File: src/rtl/dccm_port_arbiter.sv
// dccm_port_arbiter: shares the DCCM read/write ports between the LSU (fixed priority) and a DMA/debug requester
module dccm_port_arbiter #(
  parameter int XLEN = 32,
  parameter int STARVE_LIMIT = 16
) (
  input  logic            clk,
  input  logic            rst,
  input  logic [XLEN-1:0] lsu_dccm_raddr,
  input  logic            lsu_dccm_rvalid_in,
  output logic [XLEN-1:0] lsu_dccm_rdata,
  output logic            lsu_dccm_rvalid_out,
  input  logic [XLEN-1:0] lsu_dccm_waddr,
  input  logic            lsu_dccm_wen,
  input  logic [XLEN-1:0] lsu_dccm_wdata,
  input  logic            lsu_busy,
  output logic            lsu_hold,
  input  logic            dma_req_valid,
  output logic            dma_req_ready,
  input  logic            dma_req_we,
  input  logic [XLEN-1:0] dma_req_addr,
  input  logic [XLEN-1:0] dma_req_wdata,
  output logic            dma_rsp_valid,
  input  logic            dma_rsp_ready,
  output logic [XLEN-1:0] dma_rsp_rdata,
  output logic [XLEN-1:0] dccm_raddr,
  output logic            dccm_rvalid_in,
  input  logic [XLEN-1:0] dccm_rdata,
  input  logic            dccm_rvalid_out,
  output logic [XLEN-1:0] dccm_waddr,
  output logic            dccm_wen,
  output logic [XLEN-1:0] dccm_wdata
);
  localparam int CW = STARVE_LIMIT > 0 ? $clog2(STARVE_LIMIT + 1) : 1;
  typedef enum logic [1:0] {IDLE, RD_WAIT, RSP} state_t;
  state_t          state_q;
  logic            rsp_owner_q, hold_q, hold_d, rd_hs, wr_hs;
  logic [CW-1:0]   wait_cnt_q, wait_cnt_d;
  logic [XLEN-1:0] rsp_rdata_q, dma_addr;
  assign dma_addr = dma_req_addr & ~XLEN'(3);
  assign rd_hs = dma_req_valid & ~dma_req_we & ~lsu_dccm_rvalid_in &
                 (state_q == IDLE | (state_q == RSP & dma_rsp_ready));
  assign wr_hs = dma_req_valid & dma_req_we & ~lsu_dccm_wen & ~lsu_busy;
  assign dma_req_ready = rd_hs | wr_hs;
  assign dccm_rvalid_in = lsu_dccm_rvalid_in | rd_hs;
  assign dccm_raddr = lsu_dccm_rvalid_in ? lsu_dccm_raddr : rd_hs ? dma_addr : '0;
  assign dccm_wen = lsu_dccm_wen | wr_hs;
  assign dccm_waddr = lsu_dccm_wen ? lsu_dccm_waddr : wr_hs ? dma_addr : '0;
  assign dccm_wdata = lsu_dccm_wen ? lsu_dccm_wdata : wr_hs ? dma_req_wdata : '0;
  // LSU read data is never delayed; only the valid is masked when the DMA owns the returning beat
  assign lsu_dccm_rdata = dccm_rdata;
  assign lsu_dccm_rvalid_out = dccm_rvalid_out & ~rsp_owner_q;
  assign dma_rsp_valid = state_q == RSP;
  assign dma_rsp_rdata = rsp_rdata_q;
  assign lsu_hold = hold_q;
  always_comb begin
    wait_cnt_d = (~dma_req_valid | dma_req_ready) ? '0 :
                 (32'(wait_cnt_q) < STARVE_LIMIT) ? wait_cnt_q + CW'(1) : wait_cnt_q;
    hold_d = (STARVE_LIMIT != 0) && (32'(wait_cnt_d) >= STARVE_LIMIT);
  end
  always_ff @(posedge clk) begin
    if (rst) begin
      state_q     <= IDLE;
      rsp_owner_q <= 1'b0;
      wait_cnt_q  <= '0;
      hold_q      <= 1'b0;
      rsp_rdata_q <= '0;
    end else begin
      rsp_owner_q <= rd_hs;
      wait_cnt_q  <= wait_cnt_d;
      hold_q      <= hold_d;
      if (state_q == RD_WAIT) rsp_rdata_q <= dccm_rdata;
      state_q <= rd_hs ? RD_WAIT :
                 state_q == RD_WAIT ? RSP :
                 (state_q == RSP && dma_rsp_ready) ? IDLE : state_q;
    end
  end
endmodule

File: config.mk
export PLATFORM = asap7
export DESIGN_NAME = dccm_port_arbiter
export DESIGN_NICKNAME = d
export VERILOG_FILES = /design/src/rtl/dccm_port_arbiter.sv
export SDC_FILE = /design/constraint.sdc
export NUM_CORES = 1
export LEC_CHECK = 0
export BUFFER_PORTS_ARGS = -buffer_cell BUFx4_ASAP7_75t_R
export CAP_MARGIN = 20
export CORE_AREA = 1 1 12.4 12.6
export CORNER = BC
export CTS_CLUSTER_SIZE = 16
export DETAILED_ROUTE_END_ITERATION = 10
export DIE_AREA = 0 0 13.4 13.6
export GPL_TIMING_DRIVEN = 0
export PLACE_DENSITY = 0.77
export SYNTH_ARGS = -nofsm -noshare
export SYNTH_HDL_FRONTEND = slang
export SYNTH_SLANG_ARGS = --single-unit
File: constraint.sdc
# times in ps, capacitances in fF
create_clock -name clk -period 140 [get_ports clk]
set_clock_uncertainty 5 [all_clocks]
set_input_delay 7 -clock clk [delete_from_list [all_inputs] [get_ports clk]]
set_output_delay 7 -clock clk [all_outputs]
set_load 3 [all_outputs]
==> results by group, run 1 <==
Run status
  – Status: finished, violations left
  – Failing checks: negative setup slack

Die
  – IO Count: 367
  – Core area: 129 um^2
  – Row count: 42
  – Die Area: 182 um^2
  – Die width: 13.4 um
  – Initial Util: 32.2%
  – Vert. Die Dim: 13.6 um

Finish
  – Most frequent cells in the layout: 291 x BUFx4, 81 x BUFx6f, 60 x AO22x2, 49 x BUFx2, 40 x INVx1
  – Fin cells: 834
  – Nets: 951
  – Commonest non-fill, non-tap cell in the layout: BUFx4
  – Ant. Diodes: 0
  – Area grow syn2layout: 121%
  – Share of layout cells above drive strength 1: 78.5%
  – Filler cell count: 621
  – Core Util, Final: 71.3%
  – Final instance area: 91.7 um^2

Synth
  – Post-synthesis area per instance: 0.122 um^2
  – Synth Warn #: 1
  – Synthesized area: 41.5 um^2
  – Seq/Total Area, Yosys: 28.1%
  – Area contributors post-synth: DFFHQNx1 28%, AO22x1 20%, BUFx2 11%
  – FF+latch count, synth: 40
  – Syn Nets: 542
  – Syn Inst Count: 341
  – Synth top area share: 28.1%
  – Yosys cell types: 22
  – Synth Flop Type: DFFHQNx1
  – Post-synth top area cell: DFFHQNx1
  – Async S/R FF share, synth: 0%

Global routing
  – Grt total ovfl: 0
  – Total GRT Usage: 13.2%
  – First-pass GRT wire length: 2.97 mm
  – Largest net degree at the start of global routing: 13
  – Vias in the first global route: 5499

Clocking
  – CTS clk-pin slew, worst paths: 18 ps
  – Worst-Skew Late Latency: 41 ps
  – Clock H-tree levels: 2
  – Clock sinks: 40
  – CTS root buf: BUFx4
  – Max clock buf depth: 2
  – CTS tree: built
  – CTS buffer count: 5

Timing
  – Peak Freq: 4.78 GHz
  – RSZ-0062 raised after global routing: yes
  – Tmin final: 209 ps
  – Max_slew headroom: 86.4%
  – Final worst slack: -69.3 ps
  – Pins Over Slew Limit: 0
  – Least-Margin Pin Slew: 43.5 ps
  – Setup-failing EPs final: 72
  – Final period util: 150%
  – Hold WS: 1.17 ps
  – Final hold viol count: 0

Routing
  – Via count: 5491
  – M4 WL post-DR: 405 um
  – DR WL M3: 875 um
  – Vias per cell: 6.58
  – DRC: 0
  – Detailed Route WL: 2.10 mm
  – WL M2: 570 um
  – First DRT Iteration DRCs: 125
  – DR pass1 iterations: 4
  – Drt wl/cell: 2.52 um
  – Antenna Violating Nets Remaining: 0

Critical path
  – CP Launch Type: register
  – Worst-path fanout max: 8
  – Worst Path Arrival: 197 ps
  – Reg2reg setup slack: -38 ps
  – Worst flop-to-flop path startpoint: state_q[0]
  – R2R depth: 8
  – CP required: 128 ps
  – Worst reg2reg endpoint: dma_rsp_rdata[7]
  – Crit. End Element: output port
  – Crit Path Class: register to output port

Pwr
  – Leakage power: 67.2 nW
  – Power Density: 17400 nW/um^2
  – Max IR drop VDD: 6.41 mV

Placed design
  – PortBufs: 364
  – HPWL after DPL: 1.69 mm
  – Cell total after placement: 789
  – GP Congestion: 0.604
  – Placed inst area: 81.3 um^2

Worst hold path
  – Worst Hold Path EP: dma_rsp_rdata[19]
  – Hold crit path type: input pin to register
  – Hold path depth: 3
  – Hold Crit Start: dccm_rdata[19]

Run
  – Max cap viols: 0
-- through the flow --
stage | TNS (ps) | worst slack, ps | total power [mW]
final | -3395 | -69.3 | 1.60
after detailed placement | -2007 | -32.3 | 1.14
after floorplan | -369 | -11.9 | 0.733
after global routing | -3686 | -74.9 | 1.63
after CTS | -3274 | -76.8 | 1.56
after global placement | -1978 | -31.2 | 1.14
-- layer usage --
metal,vias to the layer above,global-route usage (%),share of wire [%]
M7,-,0,0
M6,0,0,0
M5,0,7.93,12
M4,235,12.4,19
M3,568,24.2,42
M2,2636,21.4,27
M1,2052,-,-
-- synthesized netlist by cell type, types with 3 or more instances --
cell type / count
AND2x2: 9
AND4x1: 3
AND5x1: 3
AO22x1: 64
AO22x2: 28
BUFx2: 61
BUFx6f: 4
DFFHQNx1: 40
INVx1: 42
NAND2x1: 3
NOR2x1: 4
OA211x2: 32
OR3x1: 33
OR4x1: 3
-- registers in the layout, indices dropped and copies added, names as in the netlist --
signal and count:
rsp_owner_q 1, state_q 2, wait_cnt_q 4, dma_rsp_rdata 32, lsu_hold 1
-- cell families (layout without fill, tap and decap cells) --
logic type	count (synthesis)	after routing	synth area share, %
simple gates	60	62	13.2
flops	40	40	28.1
compound gates	131	131	41.4
buf+inv	109	516	16.8
xor+xnor	1	1	0.387
-- power by group --
| group | total [mW] | switching, mW | internal (mW) |
|---|---|---|---|
| Combinational | 0.767 | 0.279 | 0.488 |
| Sequential | 0.456 | 0.00573 | 0.450 |
| Clock | 0.373 | 0.144 | 0.229 |
| Total | 1.60 | 0.430 | 1.17 |
-- what timing repair did --
action / CTS / global route
endpoints found under the hold margin: 3 / 1
hold buffers: 3 / 1
gates resized for setup: 130 / 133
endpoints found under the setup margin: 129 / 123
gates cloned: 10 / 6
pin swaps: 6 / 8
setup buffers: 13 / 11
-- worst max-delay path: stages, from the launching register on --
cell      delay (ps)
DFFHQNx2          43
OA21x2            17
AND4x2            41
BUFx6f            20
AO22x2            18
BUFx6f            13
-- worst max path at each step --
stage	start	endpoint	slack (ps)	cells past startpoint
after CTS	state_q[0]	dccm_raddr[24]	-77	6
after global placement	state_q[0]	dccm_raddr[24]	-31	6
after detailed placement	state_q[0]	dccm_raddr[24]	-32	6
after global routing	state_q[1]	dccm_raddr[24]	-75	5
after floorplan	state_q[0]	state_q[0]	-12	5
final	state_q[1]	dccm_raddr[27]	-69	5
-- cell type report --
type                    instances  area [um^2]  share of cell area (%)
repair buffers                402         44.6                    48.7
well taps                      84         2.45                    2.67
flip-flops and latches         40         11.7                    12.7
inverters                      44         2.07                    2.26
plain buffers                  63         5.96                    6.50
clock buffers                   7         1.18                    1.29
multi-input cells             194         23.7                    25.9
Note: power is estimated with default switching activity, not from simulation.
==> run 2: changes to the inputs <==
--- a/config.mk
+++ b/config.mk
@@ -13,6 +13,7 @@
 export DETAILED_ROUTE_END_ITERATION = 10
 export DIE_AREA = 0 0 13.4 13.6
 export GPL_TIMING_DRIVEN = 0
+export HOLD_SLACK_MARGIN = 5.0
 export PLACE_DENSITY = 0.77
 export SYNTH_ARGS = -nofsm -noshare
 export SYNTH_HDL_FRONTEND = slang
==> run 2 against run 1 <==
  * The flow still finishes with violations (negative setup slack)
  * Worst hold slack gained 8.4 ps
  * Critical path depth is the same
  * Power grew 1.3%
  * Critical endpoint unchanged
==> results by group, run 2 (synthesized netlist as in run 1, its figures left out) <==
Critical path
  – Cell family with most CP delay: flip-flops (unchanged)
  – CP Buf/Inv Count: 2 (unchanged)
  – Levels on crit path: 5 (unchanged)
  – CP required: 128 ps (about the same)
  – CP max-delay cell: DFFHQNx2 (unchanged)
  – Worst Path Arrival: 197 ps (about the same)
  – Crit Path Class: register to output port (unchanged)
  – Worst-path fanout max: 8 (unchanged)
  – CP Launch Type: register (unchanged)
  – CP dominant cell by count: BUFx6f (unchanged)
  – R2R depth: 8 (unchanged)
  – CP peak stage delay: 43 ps (about the same)
  – Critical path, cell by cell: OA21x2 > AND4x2 > BUFx6f > AO22x2 > BUFx6f (unchanged)
  – Crit. End Element: output port (unchanged)

Placed design
  – GP Congestion: 0.604 (unchanged)
  – HPWL after DPL: 1.69 mm (unchanged)
  – PortBufs: 364 (unchanged)

Timing
  – Max_slew headroom: 86.5% (was 86.4%)
  – Setup-failing EPs final: 72 (unchanged)
  – Final period util: 150% (about the same)
  – RSZ-0062 raised after global routing: yes (unchanged)
  – Tmin final: 209 ps (about the same)
  – Least-Margin Pin Slew: 43.3 ps (was 43.5 ps)
  – Peak Freq: 4.77 GHz (was 4.78 GHz)
  – Total negative slack: -3412 ps (was -3395 ps)
  – Final worst slack: -69.5 ps (was -69.3 ps)
  – Final hold viol count: 0 (unchanged)
  – Pins Over Slew Limit: 0 (unchanged)

Worst hold path
  – Hold path depth: 5 (was 3)
  – Hold crit path type: input pin to register (unchanged)

Die
  – Row count: 42 (unchanged)
  – IO Count: 367 (unchanged)
  – Die width: 13.4 um (unchanged)
  – Initial Util: 32.2% (unchanged)
  – Die Area: 182 um^2 (unchanged)
  – Core area: 129 um^2 (unchanged)
  – Vert. Die Dim: 13.6 um (unchanged)

Pwr
  – Switching power total: 0.436 mW (was 0.430 mW)
  – Internal power: 1.18 mW (was 1.17 mW)
  – Overall Power: 1.62 mW (was 1.60 mW)
  – Max IR drop VDD: 6.44 mV (was 6.41 mV)
  – Sequential share of power: 28.2% (was 28.6%)
  – Leakage power: 68.6 nW (was 67.2 nW)
  – Switching fraction of total power: 27.0% (was 26.9%)
  – Comb power frac: 48.7% (was 48.1%)
  – Power Density: 17200 nW/um^2 (was 17400 nW/um^2)
  – Clk pwr share: 23.1% (was 23.4%)

Global routing
  – First-pass GRT wire length: 3.04 mm (was 2.97 mm)
  – Grt total ovfl: 0 (unchanged)
  – Vias in the first global route: 5677 (was 5499)
  – Largest net degree at the start of global routing: 13 (unchanged)
  – Total GRT Usage: 13.5% (was 13.2%)

Finish
  – Nets: 982 (was 951)
  – Core Util, Final: 73.1% (was 71.3%)
  – Area grow syn2layout: 127% (was 121%)
  – Ant. Diodes: 0 (unchanged)
  – Commonest non-fill, non-tap cell in the layout: BUFx4 (unchanged)
  – Most frequent cells in the layout: 291 x BUFx4, 81 x BUFx6f, 80 x BUFx2, 60 x AO22x2, 40 x INVx1 (was 291 x BUFx4, 81 x BUFx6f, 60 x AO22x2, 49 x BUFx2, 40 x INVx1)
  – Share of layout cells above drive strength 1: 79.4% (was 78.5%)
  – Max reg flops: 32 (unchanged)

Clocking
  – CTS clk-pin slew, worst paths: 17 ps (was 18 ps)
  – CTS buffer count: 5 (unchanged)
  – Max clock buf depth: 2 (unchanged)
  – CTS root buf: BUFx4 (unchanged)
  – Worst-Skew Late Latency: 41 ps (about the same)
  – Clock H-tree levels: 2 (unchanged)
  – Clock sinks: 40 (unchanged)
  – CTS tree: built (unchanged)

Routing
  – Via count: 5610 (was 5491)
  – DR pass1 iterations: 4 (unchanged)
  – Vias per cell: 6.49 (was 6.58)
  – Drt wl/cell: 2.48 um (was 2.52 um)
  – Antenna Violating Nets Remaining: 0 (unchanged)
  – First DRT Iteration DRCs: 108 (was 125)
  – Detailed Route WL: 2.14 mm (was 2.10 mm)
  – DRC: 0 (unchanged)

Run
  – Max cap viols: 0 (unchanged)

Run status
  – Failing checks: negative setup slack (unchanged)
  – Status: finished, violations left (unchanged)
==> run 2: cell count changes in the layout (fill, tap and decap cells not counted) <==
cell | before | now
BUFx2 | 49 | 80
==> run 2: what timing repair did <==
action | 4_1_cts | 5_1_grt
pin swaps | 6 | 8
setup endpoints to repair | 129 | 123
hold buffers | 35 | 0
setup buffers | 13 | 11
endpoints found under the hold margin | 38 | 0
gates cloned | 10 | 6
gates resized for setup | 130 | 133
==> run 2: worst paths after layout <==
path                        to  slack [ps]              start
min reg2reg  dma_rsp_rdata[17]          47  dma_rsp_rdata[17]
max reg2reg   dma_rsp_rdata[7]         -38         state_q[0]
min                 state_q[1]          10      dma_rsp_ready
max             dccm_raddr[27]         -69         state_q[1]
==> run 2: worst min-delay path, cell delays in order <==
cell and delay, ps:
BUFx4 15, BUFx2 13, OAI21x1 7, BUFx2 12
AND2x2 12
==> run 2: layout make-up <==
| cell class | instances | area (um^2) |
|---|---|---|
| buffer | 63 | 5.96 |
| clock buffer | 7 | 1.18 |
| fill | 590 | 34.6 |
| inverter | 44 | 2.07 |
| multi-input combinational | 194 | 23.7 |
| sequential | 40 | 11.7 |
| tap | 84 | 2.45 |
| timing repair buffer | 433 | 46.9 |
==> run 2: routing by layer <==
metal	GRT usage, %	up-vias	wire (um)
M1	-	2114	-
M2	21.6	2709	581
M3	24.6	552	889
M4	12.4	235	404
M5	8.54	0	264
M6	0	0	0
M7	0	-	0
==> run 2: power groups by stage <==
| stage | logic (mW) | clock network (mW) | registers [mW] |
|---|---|---|---|
| after detailed placement | 0.672 | 0 | 0.472 |
| after global routing | 0.810 | 0.388 | 0.456 |
| after floorplan | 0.262 | 0 | 0.471 |
| after global placement | 0.669 | 0 | 0.472 |
| final | 0.787 | 0.374 | 0.456 |
| after CTS | 0.746 | 0.376 | 0.456 |
==> run 2: per-stage QoR <==
stage	area, um^2	hold WS [ps]	std cells	setup slack (ps)
4_1_cts	90.5	8.85	854	-76.8
2_1_floorplan	41.7	11.8	341	-11.9
3_3_place_gp	81.3	29.3	789	-31.2
6_report	94.0	9.53	865	-69.5
3_5_place_dp	81.3	29.5	789	-32.3
5_1_grt	94.0	9.30	865	-74.9
==> run 3: changes to the inputs <==
--- a/config.mk
+++ b/config.mk
@@ -9,10 +9,11 @@
 export CAP_MARGIN = 20
 export CORE_AREA = 1 1 12.4 12.6
 export CORNER = BC
+export CTS_CLUSTER_DIAMETER = 5
 export CTS_CLUSTER_SIZE = 16
 export DETAILED_ROUTE_END_ITERATION = 10
 export DIE_AREA = 0 0 13.4 13.6
-export GPL_TIMING_DRIVEN = 0
+export GPL_TIMING_DRIVEN = 1
 export HOLD_SLACK_MARGIN = 5.0
 export PLACE_DENSITY = 0.77
 export SYNTH_ARGS = -nofsm -noshare
==> run 3 against run 2 <==
  * The flow still finishes with violations (negative setup slack)
  * Fmax increased by 6.3%
  * Routed wire length is 4.9% lower
  * Final cell count shrank 5.5%
  * Sequential power about the same
  * Critical endpoint is now dccm_raddr[2]
  * Largest cell class unchanged
  * Highest routed layer unchanged
==> results by group, run 3 (synthesized netlist as in run 1, its figures left out) <==
Finish
  – Nets: 934 (was 982)
  – Most frequent cells in the layout: 292 x BUFx4, 55 x BUFx6f, 54 x AO22x2, 49 x BUFx4f, 40 x INVx1 (was 291 x BUFx4, 81 x BUFx6f, 80 x BUFx2, 60 x AO22x2, 40 x INVx1)
  – Share of layout cells above drive strength 1: 77.2% (was 79.4%)
  – Area grow syn2layout: 115% (was 127%)
  – Commonest non-fill, non-tap cell in the layout: BUFx4 (unchanged)
  – Final instance area: 89.2 um^2 (was 94.0 um^2)
  – Ant. Diodes: 0 (unchanged)
  – Max reg flops: 32 (unchanged)

Die
  – Die Area: 182 um^2 (unchanged)
  – Die width: 13.4 um (unchanged)
  – Vert. Die Dim: 13.6 um (unchanged)
  – IO Count: 367 (unchanged)
  – Initial Util: 32.2% (unchanged)
  – Core area: 129 um^2 (unchanged)
  – Row count: 42 (unchanged)

Clocking
  – CTS tree: built (unchanged)
  – CTS clk-pin slew, worst paths: 18 ps (was 17 ps)
  – Worst-Skew Late Latency: 41 ps (about the same)
  – Clock sinks: 40 (unchanged)
  – CTS root buf: BUFx4 (unchanged)
  – Clock H-tree levels: 2 (unchanged)
  – Max clock buf depth: 2 (unchanged)
  – CTS buffer count: 5 (unchanged)

Routing
  – DR WL M3: 824 um (was 889 um)
  – WL M2: 566 um (was 581 um)
  – DRC: 0 (unchanged)
  – Vias per cell: 6.60 (was 6.49)
  – DR pass1 iterations: 4 (unchanged)
  – Top layer in use: M5 (unchanged)
  – M4 WL post-DR: 386 um (was 404 um)
  – Via count: 5394 (was 5610)
  – First DRT Iteration DRCs: 65 (was 108)
  – Drt wl/cell: 2.49 um (was 2.48 um)
  – Antenna Violating Nets Remaining: 0 (unchanged)
  – Detailed Route WL: 2.04 mm (was 2.14 mm)

Global routing
  – Vias in the first global route: 5402 (was 5677)
  – Largest net degree at the start of global routing: 47 (was 13)
  – Grt total ovfl: 0 (unchanged)
  – First-pass GRT wire length: 2.84 mm (was 3.04 mm)
  – Total GRT Usage: 12.5% (was 13.5%)

Placed design
  – PortBufs: 364 (unchanged)
  – GP Congestion: 0.624 (was 0.604)
  – HPWL after DPL: 1.64 mm (was 1.69 mm)
  – Placed inst area: 78.2 um^2 (was 81.3 um^2)

Pwr
  – Leakage power: 64.0 nW (was 68.6 nW)
  – Power Density: 17600 nW/um^2 (was 17200 nW/um^2)
  – Max IR drop VDD: 6.23 mV (was 6.44 mV)

Timing
  – Setup-failing EPs final: 65 (was 72)
  – Pins Over Slew Limit: 0 (unchanged)
  – Peak Freq: 5.07 GHz (was 4.77 GHz)
  – Least-Margin Pin Slew: 75.0 ps (was 43.3 ps)
  – Max_slew headroom: 76.5% (was 86.5%)
  – RSZ-0062 raised after global routing: yes (unchanged)
  – Tmin final: 197 ps (was 209 ps)
  – Final hold viol count: 0 (unchanged)
  – Final worst slack: -57.1 ps (was -69.5 ps)
  – Total negative slack: -2647 ps (was -3412 ps)
  – Final period util: 141% (was 150%)

Worst hold path
  – Hold crit path type: input pin to register (unchanged)

Critical path
  – Worst Path Arrival: 185 ps (was 197 ps)
  – CP required: 128 ps (about the same)
  – Worst-path fanout max: 11 (was 8)
  – CP Launch Type: register (unchanged)
  – Crit. End Element: output port (unchanged)
  – Crit Path Class: register to output port (unchanged)

Run status
  – Status: finished, violations left (unchanged)
  – Failing checks: negative setup slack (unchanged)

Run
  – Max cap viols: 0 (unchanged)
[run 3: cell types whose count changed in the layout (fill, tap and decap cells not counted), moves of 6 or more]
cell and delta:
BUFx4f +13, BUFx3 +6, AO22x2 -6, BUFx2 -41, BUFx6f -26, AO22x1 +6
[run 3: layout make-up]
cell class / instances / area (um^2)
inverters: 44 / 2.06
clock buffers: 7 / 1.18
multi-input cells: 192 / 23.3
well taps: 84 / 2.45
repair buffers: 450 / 48.5
flip-flops and latches: 40 / 11.7
fillers: 617 / 39.4
[run 3: path summary, 6_finish.rpt]
kind | from | cells past startpoint | slack, ps | end
setup / recovery | state_q[1] | 5 | -57 | dccm_raddr[2]
setup reg to reg | state_q[1] | 8 | -31 | dma_rsp_rdata[4]
hold reg to reg | dma_rsp_rdata[3] | 2 | 47 | dma_rsp_rdata[3]
hold / removal | dma_req_valid | 4 | 7 | wait_cnt_q[0]
[run 3: stage by stage]
step	total power [mW]	utilization, %	instances	hold slack, ps	setup WS, ps
2_1_floorplan	0.733	-	341	11.8	-11.9
3_3_place_gp	1.12	60.8	744	29.5	-11.4
3_5_place_dp	1.12	60.8	744	29.9	-12.7
4_1_cts	1.53	66.2	801	7.12	-58.7
5_1_grt	1.61	69.4	817	7.08	-62.1
6_report	1.57	69.4	817	7.16	-57.1
[run 3: worst max-delay path, stage by stage (launching register included)]
cell and delay, ps:
DFFHQNx1 41, OA21x2 19, AND4x2 30, BUFx6f 18, AO22x1 19, BUFx4f 15
[run 3: power breakdown]
group | total [mW] | switching, mW | leakage, nW | internal (mW)
Clock | 0.374 | 0.145 | 1.07 | 0.229
Combinational | 0.742 | 0.272 | 56.3 | 0.470
Sequential | 0.455 | 0.00480 | 6.61 | 0.450
[run 3: layer usage]
metal | global-route usage [%] | vias up
M1 | - | 2012
M2 | 20.8 | 2614
M3 | 21.6 | 558
M4 | 11.7 | 210
M5 | 8.79 | 0
M6 | 0 | 0
M7 | 0 | -
[run 3: repair_timing]
item                                    CTS  global route
setup buffers                             8            11
pin swaps                                 3            12
hold buffers                             38             0
hold endpoints to repair                 39             0
endpoints found under the setup margin   96           130
cloned                                    4             8
gates resized for setup                  74           131
